[src/rtl/router_switch_allocator_if.sv]
// Handshake bundle between the per-channel direction stage, the switch
// allocator and the three output ports.
interface router_switch_allocator_if #(
  parameter int unsigned DW = 40
) ();
  logic          in_valid_x, in_valid_y, in_valid_local;
  logic [DW-1:0] in_data_x,  in_data_y,  in_data_local;
  logic [1:0]    in_dir_x,   in_dir_y,   in_dir_local;
  logic          in_ready_x, in_ready_y, in_ready_local;
  logic          out_valid_x, out_valid_y, out_valid_local;
  logic [DW-1:0] out_data_x,  out_data_y,  out_data_local;
  logic          out_ready_x, out_ready_y, out_ready_local;

  // Environment side: upstream channels and downstream consumers.
  modport master (
    output in_valid_x, in_valid_y, in_valid_local,
    output in_data_x,  in_data_y,  in_data_local,
    output in_dir_x,   in_dir_y,   in_dir_local,
    input  in_ready_x, in_ready_y, in_ready_local,
    input  out_valid_x, out_valid_y, out_valid_local,
    input  out_data_x,  out_data_y,  out_data_local,
    output out_ready_x, out_ready_y, out_ready_local
  );

  // Allocator side.
  modport slave (
    input  in_valid_x, in_valid_y, in_valid_local,
    input  in_data_x,  in_data_y,  in_data_local,
    input  in_dir_x,   in_dir_y,   in_dir_local,
    output in_ready_x, in_ready_y, in_ready_local,
    output out_valid_x, out_valid_y, out_valid_local,
    output out_data_x,  out_data_y,  out_data_local,
    input  out_ready_x, out_ready_y, out_ready_local
  );
endinterface

[src/rtl/router_switch_allocator.sv]
// Per-output-port round-robin switch allocator feeding one-entry output
// registers; packets with direction 00 are popped and counted as drops.
module router_switch_allocator #(
  parameter int unsigned DW = 40,
  parameter int unsigned CW = 8
) (
  input  logic                     clk,
  input  logic                     rst,
  router_switch_allocator_if.slave bus,
  output logic [CW-1:0]            drop_count
);

  localparam int unsigned NP = 3;
  localparam int unsigned SW = CW + 2;
  localparam logic [CW-1:0] CNT_MAX = '1;

  logic [NP-1:0] in_vld;
  logic [1:0]    in_dir [NP];
  logic [DW-1:0] in_dat [NP];
  logic [NP-1:0] o_rdy;
  logic [NP-1:0] o_vld;
  logic [DW-1:0] o_dat  [NP];
  logic [1:0]    rr_ptr [NP];

  logic [NP-1:0] can_load;
  logic [NP-1:0] grant;
  logic [1:0]    win    [NP];
  logic [1:0]    idx;
  logic [NP-1:0] in_rdy_c;
  logic [NP-1:0] drop_vec;
  logic [1:0]    n_drop;
  logic [SW-1:0] cnt_sum;
  logic [CW-1:0] drop_next;

  assign in_vld = {bus.in_valid_local, bus.in_valid_y, bus.in_valid_x};
  assign in_dir[0] = bus.in_dir_x;
  assign in_dir[1] = bus.in_dir_y;
  assign in_dir[2] = bus.in_dir_local;
  assign in_dat[0] = bus.in_data_x;
  assign in_dat[1] = bus.in_data_y;
  assign in_dat[2] = bus.in_data_local;
  assign o_rdy  = {bus.out_ready_local, bus.out_ready_y, bus.out_ready_x};

  assign bus.in_ready_x      = in_rdy_c[0];
  assign bus.in_ready_y      = in_rdy_c[1];
  assign bus.in_ready_local  = in_rdy_c[2];
  assign bus.out_valid_x     = o_vld[0];
  assign bus.out_valid_y     = o_vld[1];
  assign bus.out_valid_local = o_vld[2];
  assign bus.out_data_x      = o_dat[0];
  assign bus.out_data_y      = o_dat[1];
  assign bus.out_data_local  = o_dat[2];

  // (ptr + k) mod 3 for ptr, k in 0..2.
  function automatic logic [1:0] rr_idx(input logic [1:0] ptr, input logic [1:0] k);
    logic [2:0] sum;
    sum = 3'(ptr) + 3'(k);
    return (sum >= 3'd3) ? 2'(sum - 3'd3) : 2'(sum);
  endfunction

  // Arbitration: scanning from the far end lets the requester closest to rr_ptr win.
  always_comb begin
    can_load = '0;
    grant    = '0;
    idx      = '0;
    in_rdy_c = '0;
    drop_vec = '0;
    for (int unsigned p = 0; p < NP; p++) begin
      win[p]      = '0;
      can_load[p] = !o_vld[p] || o_rdy[p];
      for (int k = int'(NP) - 1; k >= 0; k--) begin
        idx = rr_idx(rr_ptr[p], 2'(k));
        if (can_load[p] && in_vld[idx] && (in_dir[idx] == 2'(p + 1))) begin
          grant[p] = 1'b1;
          win[p]   = idx;
        end
      end
    end
    for (int unsigned i = 0; i < NP; i++) begin
      drop_vec[i] = in_vld[i] && (in_dir[i] == 2'd0);
      in_rdy_c[i] = drop_vec[i];
      for (int unsigned p = 0; p < NP; p++) begin
        if (grant[p] && (win[p] == 2'(i))) in_rdy_c[i] = 1'b1;
      end
    end
    if (rst) begin
      in_rdy_c = '0;
      drop_vec = '0;
    end
  end

  // Saturating drop counter, counting every discarded packet.
  always_comb begin
    n_drop    = 2'(drop_vec[0]) + 2'(drop_vec[1]) + 2'(drop_vec[2]);
    cnt_sum   = SW'(drop_count) + SW'(n_drop);
    drop_next = (cnt_sum > SW'(CNT_MAX)) ? CNT_MAX : CW'(cnt_sum);
  end

  always_ff @(posedge clk) begin
    if (rst) begin
      for (int unsigned p = 0; p < NP; p++) begin
        o_vld[p]  <= 1'b0;
        o_dat[p]  <= '0;
        rr_ptr[p] <= 2'd0;
      end
      drop_count <= '0;
    end else begin
      for (int unsigned p = 0; p < NP; p++) begin
        if (grant[p]) begin
          o_dat[p]  <= in_dat[win[p]];
          o_vld[p]  <= 1'b1;
          rr_ptr[p] <= (win[p] == 2'd2) ? 2'd0 : win[p] + 2'd1;
        end else if (o_rdy[p]) begin
          o_vld[p]  <= 1'b0;
        end
      end
      drop_count <= drop_next;
    end
  end

endmodule

[src/flat_wrapper.sv]
// flat-port wrapper written by rule: the top's interface ports become plain ports
module router_switch_allocator_flat 
#(
  parameter int unsigned DW = 40,
  parameter int unsigned CW = 8
)
  (clk, rst, drop_count, bus_in_valid_x, bus_in_valid_y, bus_in_valid_local, bus_in_data_x, bus_in_data_y, bus_in_data_local, bus_in_dir_x, bus_in_dir_y, bus_in_dir_local, bus_in_ready_x, bus_in_ready_y, bus_in_ready_local, bus_out_valid_x, bus_out_valid_y, bus_out_valid_local, bus_out_data_x, bus_out_data_y, bus_out_data_local, bus_out_ready_x, bus_out_ready_y, bus_out_ready_local);
  router_switch_allocator_if #(.DW(DW)) bus_i ();
  input  logic clk;
  input  logic rst;
  output logic [CW-1:0] drop_count;
  input wire logic [$bits(bus_i.in_valid_x)-1:0] bus_in_valid_x;
  input wire logic [$bits(bus_i.in_valid_y)-1:0] bus_in_valid_y;
  input wire logic [$bits(bus_i.in_valid_local)-1:0] bus_in_valid_local;
  input wire logic [$bits(bus_i.in_data_x)-1:0] bus_in_data_x;
  input wire logic [$bits(bus_i.in_data_y)-1:0] bus_in_data_y;
  input wire logic [$bits(bus_i.in_data_local)-1:0] bus_in_data_local;
  input wire logic [$bits(bus_i.in_dir_x)-1:0] bus_in_dir_x;
  input wire logic [$bits(bus_i.in_dir_y)-1:0] bus_in_dir_y;
  input wire logic [$bits(bus_i.in_dir_local)-1:0] bus_in_dir_local;
  output wire logic [$bits(bus_i.in_ready_x)-1:0] bus_in_ready_x;
  output wire logic [$bits(bus_i.in_ready_y)-1:0] bus_in_ready_y;
  output wire logic [$bits(bus_i.in_ready_local)-1:0] bus_in_ready_local;
  output wire logic [$bits(bus_i.out_valid_x)-1:0] bus_out_valid_x;
  output wire logic [$bits(bus_i.out_valid_y)-1:0] bus_out_valid_y;
  output wire logic [$bits(bus_i.out_valid_local)-1:0] bus_out_valid_local;
  output wire logic [$bits(bus_i.out_data_x)-1:0] bus_out_data_x;
  output wire logic [$bits(bus_i.out_data_y)-1:0] bus_out_data_y;
  output wire logic [$bits(bus_i.out_data_local)-1:0] bus_out_data_local;
  input wire logic [$bits(bus_i.out_ready_x)-1:0] bus_out_ready_x;
  input wire logic [$bits(bus_i.out_ready_y)-1:0] bus_out_ready_y;
  input wire logic [$bits(bus_i.out_ready_local)-1:0] bus_out_ready_local;
  assign bus_i.in_valid_x = bus_in_valid_x;
  assign bus_i.in_valid_y = bus_in_valid_y;
  assign bus_i.in_valid_local = bus_in_valid_local;
  assign bus_i.in_data_x = bus_in_data_x;
  assign bus_i.in_data_y = bus_in_data_y;
  assign bus_i.in_data_local = bus_in_data_local;
  assign bus_i.in_dir_x = bus_in_dir_x;
  assign bus_i.in_dir_y = bus_in_dir_y;
  assign bus_i.in_dir_local = bus_in_dir_local;
  assign bus_in_ready_x = bus_i.in_ready_x;
  assign bus_in_ready_y = bus_i.in_ready_y;
  assign bus_in_ready_local = bus_i.in_ready_local;
  assign bus_out_valid_x = bus_i.out_valid_x;
  assign bus_out_valid_y = bus_i.out_valid_y;
  assign bus_out_valid_local = bus_i.out_valid_local;
  assign bus_out_data_x = bus_i.out_data_x;
  assign bus_out_data_y = bus_i.out_data_y;
  assign bus_out_data_local = bus_i.out_data_local;
  assign bus_i.out_ready_x = bus_out_ready_x;
  assign bus_i.out_ready_y = bus_out_ready_y;
  assign bus_i.out_ready_local = bus_out_ready_local;
  router_switch_allocator #(.DW(DW), .CW(CW)) u_core (.clk(clk), .rst(rst), .bus(bus_i), .drop_count(drop_count));
endmodule
[config.mk]
export PLATFORM = ihp-sg13g2
export DESIGN_NAME = router_switch_allocator_flat
export DESIGN_NICKNAME = d
export VERILOG_FILES = /design/src/rtl/router_switch_allocator_if.sv /design/src/rtl/router_switch_allocator.sv /design/src/flat_wrapper.sv
export SDC_FILE = /design/constraint.sdc
export NUM_CORES = 1
export LEC_CHECK = 0
export ABC_AREA = 1
export BUFFER_PORTS_ARGS = -buffer_cell sg13g2_buf_1
export CORE_UTILIZATION = 45
export DETAILED_ROUTE_END_ITERATION = 6
export PLACE_DENSITY = 0.71
export SYNTH_ARGS = -nofsm -noshare
export SYNTH_HDL_FRONTEND = slang
export SYNTH_SLANG_ARGS = --single-unit
[constraint.sdc]
create_clock -name clk -period 3.2 [get_ports clk]
set_input_delay 0.32 -clock clk [delete_from_list [all_inputs] [get_ports clk]]
set_output_delay 0.32 -clock clk [all_outputs]
set_load 0.05 [all_outputs]
==> run summary, run 1 <==
The total number of yosys warnings came out at 1. The nature of the critical path endpoint is an output port. After synthesis the netlist holds a flip-flop and latch count of 137. After the last flow step, the layout net total stands at 1821. Yosys attributes the largest share of cell area to sg13g2_dfrbpq_1, sg13g2_nand2_1, sg13g2_inv_1.

The checks that failed: max-fanout violations. The critical path in this run is classified as flop to output port. The post-cts gate resize count came out at 0. The slew at the pin closest to its max-slew limit came out at 0.4077 ns. The share of the synthesized area in the top cell type came out at 43.88%. The number of buffers created by CTS is 49. The area added between synthesis and finish came out at 29.31%. The worst clock skew came out at 0.005063 ns. For this run, the number of standard cells in the final layout without fillers is roughly 1700. The pre-antenna-repair detailed-routing pass consisted of 5 iterations. The H-tree depth is 5.

The via count is roughly 9200. The worst hold path belongs to the class input pin to flop. Counting cells, the worst reg-to-reg path comes to 17. In this run the power density over the cells is between 500 and 600 nW/um2.

Max-cap violations in this run came to 0. The minimum period implied by the final worst setup slack is between 2 and 3 ns. The mean post-synth cell area came out at 12.63 um2. The floorplan step set the die height to 219.4 um. Setup repair after global routing left no endpoint under its margin.

The design draws 10560 uW. The predominant post-synthesis flop cell is sg13g2_dfrbpq_1. The horizontal extent of the die is 219.4 um.

The top-level I/O count came out at roughly 270. Based on the critical path, the design can be clocked at up to 386.3 MHz. The worst hold path was traced through 3 stages.

Summing every instance area after synthesis gives 15300 um2. In the finished design, the share of the clock period the worst path needs comes to 80.90%. The share of cells above drive strength 1 is 5.195%. The half-perimeter wire length after detailed placement is 35440 um. The total overflow left after global routing is 0. The maximum number of pins on one net before global-route repair came out at 17. Setup slack on the critical path of the routed design comes to around 0.61 ns.

The initial cell density of the core came out at 45.87%. The first global-routing pass estimated approximately 64000 um of wire. The area of the die is 48130 um2. The design received a total of 0 well taps at floorplan. Summed over all failing endpoints, the final setup total negative slack is 0 ns. The cell accounting for the most synthesized area is sg13g2_dfrbpq_1.

Summing the sequential cell areas from Yosys gives 43.88% of the chip area. The clock sink total came out at ~140. After clock tree synthesis, the clock-pin slew on the worst setup and hold paths is about 0.020 ns. The average vias per placed instance came out at between 5 and 6.

The detailed-route wire length came out at 42940 um. The master cell of the clock root buffer is sg13g2_buf_8. After the first detailed-routing iteration, the DRC count stood at 579. The number of setup buffers added after CTS is 0. The global router's overall resource usage is 11.65%. The worst-case setup slack after placement is around 0.7 ns.

The number of antenna violations at the first check in global routing is 0. 0 antenna diodes ended up in the layout. The top fanout value on the critical path is 8. The number of max-fanout violations in the final report is 1.

The synthesized instance count came out at 1211. The number of hold-repair buffers added at the cts stage came out at 0. The total area inside the core boundary comes to 33360 um2. The max-slew headroom at the worst pin came out at a little over four fifths. In this run, placement finished with an instance count of 1636. TritonCTS built the clock tree. The final-report hold violation count is 0. The maximum root-to-sink buffer count is 3. The number of routed nets with antenna violations came out at 0. The routed wire length per instance came out at around 25 um.

The number of placement rows is 48. For this run, design rule violations remaining after detail routing come to 0. The final-report max-slew violation count came out at 0. The clock latency of the later-clocked register in the worst-skew pair is 0.37 ns.

The worst hold margin came out at 0.1943 ns. The number of global-route vias before repair was 9285. Setup violations remaining at the end of the flow were counted as 0.

The congestion estimate from routability-driven global placement came to about 0.58. Data arrives at the worst endpoint at 2.27 ns. The worst setup path is launched from a flop. The critical path data required time is 2.88 ns. The total of buffers placed on input and output ports is 267. VDD sags by at most 20.04 mV. Synthesis instantiated 28 different standard cells from the library. The standby leakage power came out at 0.9282 uW. The flow ran to the end, but the final reports show violations.
-- cells in the final DEF (no fill, tap or decap), types with 2 or more instances in the layout --
master           Yosys  final
sg13g2_inv_2         8      8
sg13g2_nand2_2       6      6
sg13g2_nand2_1     317    317
sg13g2_buf_16        0     16
sg13g2_xnor2_1       3      3
sg13g2_a21oi_1      31     31
sg13g2_inv_1       232    241
sg13g2_nand4_1       2      2
sg13g2_nor2_2       12     12
sg13g2_buf_8         5     33
sg13g2_nor3_2        3      3
sg13g2_nor2_1       31     31
sg13g2_a21oi_2       8      8
sg13g2_a22oi_1      97     97
sg13g2_buf_1        37    359
sg13g2_a21o_1        2      2
sg13g2_dfrbpq_1    137    137
sg13g2_and2_1        2      2
sg13g2_nand3_1     130    130
sg13g2_o21ai_1      98     98
sg13g2_tiehi         1    137
sg13g2_nor2b_1       6      6
sg13g2_nand2b_1      8      8
sg13g2_nor3_1        5      5
-- sequential cells by signal, summed over array words and instances (netlist names) --
register,flops
u_core.drop_count,8
u_core.o_dat,120
u_core.o_vld,3
u_core.rr_ptr,6
-- kinds of logic (layout without fill, tap and decap cells) --
logic type,Yosys count,in the layout,share of synthesized area [%]
and+or+nand+nor,523,523,27.30
xor gates and xnor gates,3,3,0.2847
other,1,137,0.04745
DFF,137,137,43.88
AOI/OAI and AO/OA,236,236,15.46
buffers and inverters,311,658,13.04
-- layer usage --
| metal | vias to the layer above | GRT usage, % | wire (um) |
|---|---|---|---|
| Metal5 | - | 0 | 1 |
| Metal4 | 2 | 0.1647 | 1656 |
| Metal3 | 282 | 19.79 | 20640 |
| Metal2 | 4095 | 27.39 | 20640 |
| Metal1 | 4784 | - | - |
-- through the flow --
stage          area [um2]  util [%]
2_1_floorplan       16290         -
3_3_place_gp        18230     54.65
3_5_place_dp        18230     54.65
4_1_cts             19780     59.31
5_1_grt             19780     59.31
6_report            19780     59.31
-- Yosys cell counts (3+ instances only) --
cell type	instances
sg13g2_nor3_2	3
sg13g2_nor2_2	12
sg13g2_inv_1	232
sg13g2_nor2b_1	6
sg13g2_a22oi_1	97
sg13g2_o21ai_1	98
sg13g2_buf_1	37
sg13g2_nand2_1	317
sg13g2_nand3_1	130
sg13g2_dfrbpq_1	137
sg13g2_a21oi_1	31
sg13g2_xnor2_1	3
sg13g2_inv_2	8
sg13g2_nor2_1	31
sg13g2_buf_4	3
sg13g2_buf_8	5
sg13g2_nand2b_1	8
sg13g2_nor3_1	5
sg13g2_nand2_2	6
sg13g2_a21oi_2	8
sg13g2_buf_2	24
-- critical path, stage by stage (launching register included) --
cell and delay, ns:
sg13g2_dfrbpq_1 0.22, sg13g2_nor2b_2 0.20, sg13g2_nor2_1 0.09, sg13g2_nand2_1 0.04, sg13g2_nand2_1 0.08, sg13g2_nor2_1 0.09
sg13g2_nor2_1 0.08, sg13g2_nor2_1 0.07, sg13g2_nor2_1 0.04, sg13g2_nand2_1 0.04, sg13g2_nand2_1 0.19, sg13g2_nor2_2 0.24
sg13g2_inv_1 0.10, sg13g2_nor2_1 0.07, sg13g2_nor3_1 0.05, sg13g2_nor2_1 0.08, sg13g2_buf_1 0.23
-- report_power, final --
part	total, uW	internal [uW]	switching [uW]
sequential	3360	3170	187
clock	2120	1490	633
combinational	5080	1350	3730
-- layout make-up --
type                    count  area [um2]
inverters                 241        1332
clock inverters             9       48.99
fillers                  1940       13570
flip-flops and latches    137        6711
multi-input cells         762        6586
tie cells                 137       994.3
clock buffers              49        1504
repair buffers            359        2605
-- path summary, 6_finish.rpt --
check	from	to	slack (ns)
hold reg to reg	u_core.o_dat[0][22]	u_core.o_dat[0][22]	0.29
setup reg to reg	u_core.rr_ptr[0][4]	u_core.o_dat[0][101]	0.84
setup / recovery	u_core.rr_ptr[0][3]	bus_in_ready_x	0.61
hold / removal	bus_out_ready_x	u_core.o_vld[0]	0.19
Note: power is estimated with default switching activity, not from simulation.
==> run 2: changes to the inputs <==
Clock period 3.2 ns to 2.4 ns, I/O delays scaled along.
==> run 2 against run 1 <==
  * Wire length grew 0.18%
  * Global-route usage about the same
  * Hold slack worse by 0.078 ns
  * Sequential share of layout area shrank 0.31 points
  * Critical endpoint unchanged
  * Count of clock-buffer cells in the layout stayed put
  * Utilization grew 0.54 points
  * Total power increased by 35%
  * Combinational power up 37%
  * The flow still finishes with violations (max-fanout violations)
  * First-iteration DRC count decreased by 16%
  * Die area unchanged
  * Sequential cell count unchanged
  * Highest routed layer unchanged
  * Design area rose by 0.91%
==> run summary, run 2 (synthesis results as in run 1) <==
The horizontal extent of the die was 219.4 um (unchanged). The worst clock skew came to 0.006955 ns (was 0.005063 ns). The die outline height came out at 219.4 um (unchanged). The tapcell count is 0 (unchanged). The total of buffers placed on input and output ports was 267 (unchanged).

The max-slew headroom at the worst pin is 85.19% (was 83.74%). The number of routed nets with antenna violations came out at 0 (unchanged). The DRC violation count after routing was 0 (unchanged). The initial cell density of the core came out at 45.87% (unchanged). The global routing usage on Metal4 came out at 0.1007% (was 0.1647%).

The number of antenna violations at the first check in global routing is 0 (unchanged). The worst hold path endpoint is u_core.o_vld[2] (was u_core.o_vld[0]). The maximum root-to-sink buffer count came out at 3 (unchanged). The top-level I/O count is 268 (unchanged). The nature of the critical path endpoint is an output port (unchanged). The final-layout fill cell count came out at 1947 (was 1940). The average vias per placed instance is 5.397 (was 5.409).

The half-perimeter wire length after detailed placement came out at 35430 um (was 35440 um). The global routing usage on Metal3 is 19.67% (was 19.79%). Registers with the most flip-flops: u_core.o_dat (120), u_core.drop_count (8), u_core.rr_ptr (6) (unchanged). The master cell of the clock root buffer is sg13g2_buf_8 (unchanged).

The share of cells above drive strength 1 is 5.845% (was 5.195%). The area of the die came out at 48130 um2 (unchanged). The reg-to-reg startpoint is u_core.rr_ptr[0][4] (unchanged).

The minimum period implied by the final worst setup slack came out at approximately 2.2 ns. Most frequent cells in the layout: sg13g2_buf_1, sg13g2_nand2_1, sg13g2_inv_1 (unchanged). The max-cap violation count came out at 0 (unchanged). The standby leakage power is 0.9179 uW (was 0.9282 uW).

The number of max-fanout violations in the final report came out at 1 (unchanged). The slew at the pin closest to its max-slew limit is 0.3714 ns (was 0.4077 ns). The highest achievable clock rate is between 400 and 500 MHz.

The worst hold margin came out at 0.1164 ns (was 0.1943 ns). The category of the critical setup timing path is flop to output port (unchanged). The startpoint of the lowest-slack hold path is bus_out_ready_local (was bus_out_ready_x). The first-pass iteration count of the detailed router is 4 (was 5). The global-route wire length before repair came out at 64480 um (was 64150 um).

The most heavily used metal layer in global routing was Metal2 (unchanged). The net count of the finished layout is 1838 (was 1821). The logic depth of the worst register-to-register path came to 17 (unchanged). The most common library cell in the layout ignoring fill and taps is sg13g2_buf_1 (unchanged). The number of hold-repair buffers added at the cts stage came out at 0 (unchanged). Violations in the final reports: max-fanout violations (unchanged). The maximum VDD drop came out at 14.29 mV (was 20.04 mV). The final-report max-slew violation count is 0 (unchanged). The number of buffers created by CTS came to 49 (unchanged). The clock tree from TritonCTS is done (unchanged). The number of DRC markers in iteration 0 is 485 (was 579). The data arrival time at the worst-slack endpoint is 1.94 ns (was 2.27 ns). The maximum number of pins on one net before global-route repair came to 17 (unchanged). The total negative slack for setup checks was 0 ns (unchanged). The clock sink total came out at 137 (unchanged). The area added between synthesis and finish was 30.48% (was 29.31%).

The remaining global-route overflow is 0 (unchanged). The internal reg-to-reg setup slack came out at 0.27 ns (was 0.84 ns). The routed wire length per instance is 25.14 um (was 25.35 um). The count of inserted antenna diode cells was 0 (unchanged). The register bank with the most flops is u_core.o_dat (unchanged). The clock transition at the register clock pins on the worst setup and hold paths after CTS came out at 0.03 ns (was 0.02 ns).

The top fanout value on the critical path was 6 (was 8). The via count came out at 9234 (was 9163). The global placement routability congestion is 0.5735 (was 0.5816). The final-report hold violation count came out at 0 (unchanged). The number of flip-flops under the largest register name came out at 120 (unchanged). The cell depth of the worst hold path is 4 (was 3). The global router's overall resource usage is 11.69% (was 11.65%). The number of global-route vias before repair is 9280 (was 9285). The power density relative to cell area came out at 716.3 nW/um2 (was 533.7 nW/um2). The Metal2 usage came out at 27.77% (was 27.39%).

The H-tree depth came out at 5 (unchanged). The critical path data required time came to 2.16 ns (was 2.88 ns). Result of the run: complete, but fails checks (unchanged). The clock latency of the later-clocked register in the worst-skew pair is 0.37 ns (about the same). RSZ-0062 raised after global routing: false (unchanged). The number of placement rows is 48 (unchanged).

The detailed-route wire length was 43020 um (was 42940 um). The category of the worst setup path launch point is a flop (unchanged). The type of the tightest min-delay check is input pin to flop (unchanged). The setup-violating endpoint count in the final report came to 0 (unchanged). The core area came out at 33360 um2 (unchanged). In the finished design, the share of the clock period the worst path needs comes to 90.91%. The reg-to-reg endpoint was u_core.o_dat[0][85] (was u_core.o_dat[0][101]).
run 2: cell count changes in the layout (fill, tap and decap cells not counted):
cell            delta
sg13g2_buf_2       +7
sg13g2_buf_8       +2
sg13g2_nand2_1     -1
sg13g2_nor2_2      +2
sg13g2_nor2_1      -2
sg13g2_buf_1       +8
sg13g2_nand2_2     +1
run 2: worst max path at each step:
| stage | startpoint | to | slack [ns] | depth (start not counted) |
|---|---|---|---|---|
| after global routing | u_core.rr_ptr[0][4] | bus_in_ready_x | 0.005 | 16 |
| after floorplan | u_core.o_vld[0] | bus_in_ready_x | 0.58 | 13 |
| after detailed placement | bus_in_dir_y[1] | u_core.o_dat[0][34] | 0.22 | 15 |
| after CTS | u_core.rr_ptr[0][3] | bus_in_ready_x | 0.02 | 16 |
| after global placement | bus_in_dir_y[1] | u_core.o_dat[0][34] | 0.29 | 15 |
| final | u_core.rr_ptr[0][4] | bus_in_ready_x | 0.22 | 16 |
run 2: routing by layer:
layer	routed length [um]	part of all wire (%)	vias to the layer above
Metal1	-	-	4824
Metal2	20520	48	4084
Metal5	3	0.0070	-
Metal3	20550	48	324
Metal4	1944	4.5	2
run 2: repair_timing:
item / in CTS / in global routing
resized for setup: 0 / 5
setup endpoints to repair: 0 / 2
setup buffers: 0 / 5
run 2: power breakdown:
group	total [uW]	internal (uW)	switching, uW
registers	4480	4230	252
logic	6970	1930	5040
clock network	2850	1990	864
total	14300	8140	6160
run 2: area by class of cell:
type | instances | area [um2] | share of cell area (%)
flip-flops and latches | 137 | 6711 | 33.62
multi-input cells | 762 | 6597 | 33.05
repair buffers | 376 | 2774 | 13.90
clock buffers | 49 | 1504 | 7.535
inverters | 241 | 1332 | 6.672
tie cells | 137 | 994.3 | 4.981
clock inverters | 9 | 48.99 | 0.2454
run 2: stage by stage:
step | util, % | total power (uW) | instances | instance area [um2] | setup WS [ns]
after global routing | 59.85 | 15180 | 1711 | 19960 | 0.005114
final | 59.85 | 14300 | 1711 | 19960 | 0.2181
after detailed placement | 55.04 | 11370 | 1648 | 18360 | 0.2184
after global placement | 55.04 | 11250 | 1648 | 18360 | 0.2881
after floorplan | - | 9285 | 1347 | 16290 | 0.5792
after CTS | 59.69 | 14240 | 1706 | 19910 | 0.02464
run 2: worst max-delay path: stages (launching register included):
cell and delay [ns]:
sg13g2_dfrbpq_1 0.21, sg13g2_inv_1 0.06, sg13g2_nor2_2 0.13, sg13g2_nor2_2 0.10, sg13g2_nand2_1 0.05, sg13g2_nand2_1 0.09
sg13g2_a21oi_2 0.11, sg13g2_nor2b_1 0.06, sg13g2_o21ai_1 0.11, sg13g2_nand2_2 0.12, sg13g2_inv_2 0.09, sg13g2_nor2_2 0.04
sg13g2_inv_1 0.06, sg13g2_nor2_1 0.05, sg13g2_nor3_1 0.11, sg13g2_nor2_1 0.08, sg13g2_buf_8 0.11
==> run 3: changes to the inputs <==
Settings changed: CORE_UTILIZATION 45 to 54, PLACE_DENSITY 0.71 to 0.83.
==> run 3 against run 2 <==
  * The flow still finishes with violations (max-fanout violations)
  * Via count increased by 3.6%
  * Sequential power is essentially flat
  * Clock skew increased by 0.0073 ns
  * Wire length shrank 2.0%
  * Combinational power about the same
  * Fmax shrank 1.8%
  * Critical path depth unchanged
  * Worst setup slack got worse by 0.040 ns
  * Design area shrank 0.28%
  * Global-route usage up 1.7 points
  * First-iteration DRC count grew 50%
  * Critical endpoint unchanged
  * Largest power group unchanged
==> run summary, run 3 (synthesis results as in run 1) <==
The routed wire length per instance is 24.81 um (was 25.14 um). The maximum VDD drop came to 22.89 mV (was 14.29 mV). The register bank with the most flops was u_core.o_dat (unchanged). The net count of the finished layout is 1826 (was 1838). The highest achievable clock rate came to 450.0 MHz (was 458.3 MHz). The type of the tightest min-delay check is input pin to flop (unchanged). The clock tree from TritonCTS was done (unchanged).

The most used cell along the critical path was sg13g2_nor2_2 (unchanged). The cell family with the largest share of critical-path delay is simple AND/OR/NAND/NOR gates (unchanged). The initial cell density of the core came to 54.75% (was 45.87%).

The half-perimeter wire length after detailed placement came out at 34640 um (was 35430 um). The horizontal extent of the die came out at 203.3 um (was 219.4 um). The number of antenna violations at the first check in global routing is 0 (unchanged).

The area added between synthesis and finish came out at 30.11% (was 30.48%). The clock latency of the later-clocked register in the worst-skew pair is 0.38 ns (was 0.37 ns). The average vias per placed instance came out at 5.633 (was 5.397). The total Metal4 wirelength after detailed routing came out at 3076 um (was 1944 um). List of cells traversed by the critical path: inv_1 > nor2_2 > nor2_2 > nand2_1 > nand2_1 > a21oi_2 > nor2b_1 > o21ai_1 > nand2_2 > inv_4 > nor2_2 > inv_1 > nor2_1 > nor3_1 > nor2_1 > buf_8 (was inv_1 > nor2_2 > nor2_2 > nand2_1 > nand2_1 > a21oi_2 > nor2b_1 > o21ai_1 > nand2_2 > inv_2 > nor2_2 > inv_1 > nor2_1 > nor3_1 > nor2_1 > buf_8). The master cell of the clock root buffer is sg13g2_buf_8 (unchanged). The number of placement rows came out at 44 (was 48).

The top-level I/O count is 268 (unchanged). The total of buffers placed on input and output ports came out at 267 (unchanged). Result of the run: complete, but fails checks (unchanged). The clock sink total was 137 (unchanged). The number of flip-flops under the largest register name is 120 (unchanged). The share of cells above drive strength 1 came out at 6.121% (was 5.845%).

The worst clock skew came out at 0.01423 ns (was 0.006955 ns). The final clock period utilization by the worst path came out at 92.58% (was 90.91%). The critical path data required time is 2.16 ns (about the same).

The category of the worst setup path launch point is a flop (unchanged). The final-report hold violation count is 0 (unchanged). The share of power burned in combinational logic was 48.8% (was 48.7%). The first-pass iteration count of the detailed router came to 4 (unchanged). The clock transition at the register clock pins on the worst setup and hold paths after CTS is 0.03 ns (about the same). The minimum period implied by the final worst setup slack came out at 2.222 ns (was 2.182 ns).

The Metal2 layer wirelength in the final routing is 19640 um (was 20520 um). The Metal3 layer wire length in the routed design came to 19300 um (was 20550 um). The core area came out at 27940 um2 (was 33360 um2).

The global placement routability congestion is 0.5968 (was 0.5735). The number of max-fanout violations in the final report is 1 (unchanged). The switching power summed over all nets came out at 6144 uW (was 6156 uW). The global router's overall resource usage is 13.39% (was 11.69%).

The die outline height is 203.3 um (was 219.4 um). The number of placed instances, taps included came out at 1637 (was 1648). The number of global-route vias before repair is 9241 (was 9280).

The critical path's largest stage delay came out at 0.20 ns (was 0.21 ns). The number of DRC markers in iteration 0 came out at 729 (was 485). The maximum root-to-sink buffer count is 3 (unchanged).

The remaining global-route overflow came out at 0 (unchanged). The fraction of power spent switching nets came out at 43.04% (was 43.05%). The highest routed metal layer is Metal5 (unchanged). The H-tree depth came to 5 (unchanged). The number of buffers created by CTS is 49 (unchanged). The final-layout fill cell count is 1420 (was 1947). The number of routed nets with antenna violations came to 0 (unchanged). The nature of the critical path endpoint is an output port (unchanged). Violations in the final reports: max-fanout violations (unchanged).

The number of buffers and inverters on the critical path was 4 (unchanged). The maximum number of pins on one net before global-route repair is 17 (unchanged). Registers with the most flip-flops: u_core.o_dat (120), u_core.drop_count (8), u_core.rr_ptr (6) (unchanged). The setup-violating endpoint count in the final report came out at 0 (unchanged).

The max-slew headroom at the worst pin is 85.05% (was 85.19%). The top fanout value on the critical path came out at 8 (was 6). The DRC violation count after routing was 0 (unchanged). The detailed-route wire length came out at 42160 um (was 43020 um). The data arrival time at the worst-slack endpoint is 1.98 ns (was 1.94 ns). The global-route wire length before repair came out at 63630 um (was 64480 um). The clock network fraction of design power came out at 19.8% (was 19.9%). The non-filler instance count after layout is 1699 (was 1711). The worst hold margin came out at 0.1035 ns (was 0.1164 ns). The cell type of the slowest stage on the worst timing path is sg13g2_dfrbpq_1 (unchanged). The final-report max-slew violation count is 0 (unchanged). The sequential share of power is 31.3% (about the same).

The power density relative to cell area came to 717.2 nW/um2 (was 716.3 nW/um2). The area of the die came to 41340 um2 (was 48130 um2). Most frequent cells in the layout: sg13g2_buf_1, sg13g2_nand2_1, sg13g2_inv_1 (unchanged). The internal power consumption came out at 8131 uW (was 8142 uW). The max-cap violation count came out at 0 (unchanged). The count of inserted antenna diode cells came out at 0 (unchanged). The most common library cell in the layout ignoring fill and taps is sg13g2_buf_1 (unchanged). The overall power of the completed layout is 14280 uW (was 14300 uW). The via count is 9571 (was 9234). The slew at the pin closest to its max-slew limit is 0.3748 ns (was 0.3714 ns). The category of the critical setup timing path was flop to output port (unchanged). The tapcell count came out at 0 (unchanged).

The total negative slack for setup checks came out at 0 ns (unchanged). The standby leakage power came out at 0.6067 uW (was 0.9179 uW).
## run 3: path summary, 6_finish.rpt
path / cells after the start / end / slack, ns / startpoint
hold / removal: 2 / u_core.drop_count[0] / 0.10 / rst
setup / recovery: 16 / bus_in_ready_x / 0.18 / u_core.rr_ptr[0][4]
setup reg to reg: 13 / u_core.o_dat[0][55] / 0.29 / u_core.rr_ptr[0][3]
hold reg to reg: 2 / u_core.o_dat[0][78] / 0.29 / u_core.o_dat[0][78]
## run 3: timing repair
item                                    4_1_cts  5_1_grt
setup buffers                                 0        4
endpoints found under the setup margin        0        3
gates resized for setup                       0        7
hold buffers                                  0        0
## run 3: cell type report
| type | instances | area, um2 | share of cell area, % |
|---|---|---|---|
| multi-input cells | 762 | 6597 | 33.14 |
| flip-flops and latches | 137 | 6711 | 33.72 |
| clock buffers | 49 | 1504 | 7.556 |
| tie cells | 137 | 994.3 | 4.995 |
| repair buffers | 364 | 2714 | 13.64 |
| inverters | 241 | 1335 | 6.709 |
| clock inverters | 9 | 48.99 | 0.2461 |
## run 3: power groups by stage
| stage | clock, uW | combinational [uW] | sequential [uW] |
|---|---|---|---|
| after global routing | 2970 | 7590 | 4520 |
| after floorplan | 0 | 3810 | 5480 |
| after global placement | 0 | 6630 | 4480 |
| after detailed placement | 0 | 6780 | 4500 |
| after CTS | 2840 | 6820 | 4480 |
| final | 2830 | 6970 | 4470 |
## run 3: routing by layer
| metal | track usage, % | up-vias |
|---|---|---|
| Metal5 | 0.1941 | - |
| Metal4 | 0.7212 | 15 |
| Metal3 | 21.43 | 477 |
| Metal2 | 32.43 | 4271 |
| Metal1 | - | 4808 |
## run 3: stage by stage
step           utilization, %  instance area (um2)  setup WS (ns)
2_1_floorplan               -                16290         0.5792
3_3_place_gp            65.51                18300         0.3458
3_5_place_dp            65.51                18300         0.2724
4_1_cts                 71.06                19860        0.07035
5_1_grt                 71.24                19910      -0.006836
6_report                71.24                19910         0.1780
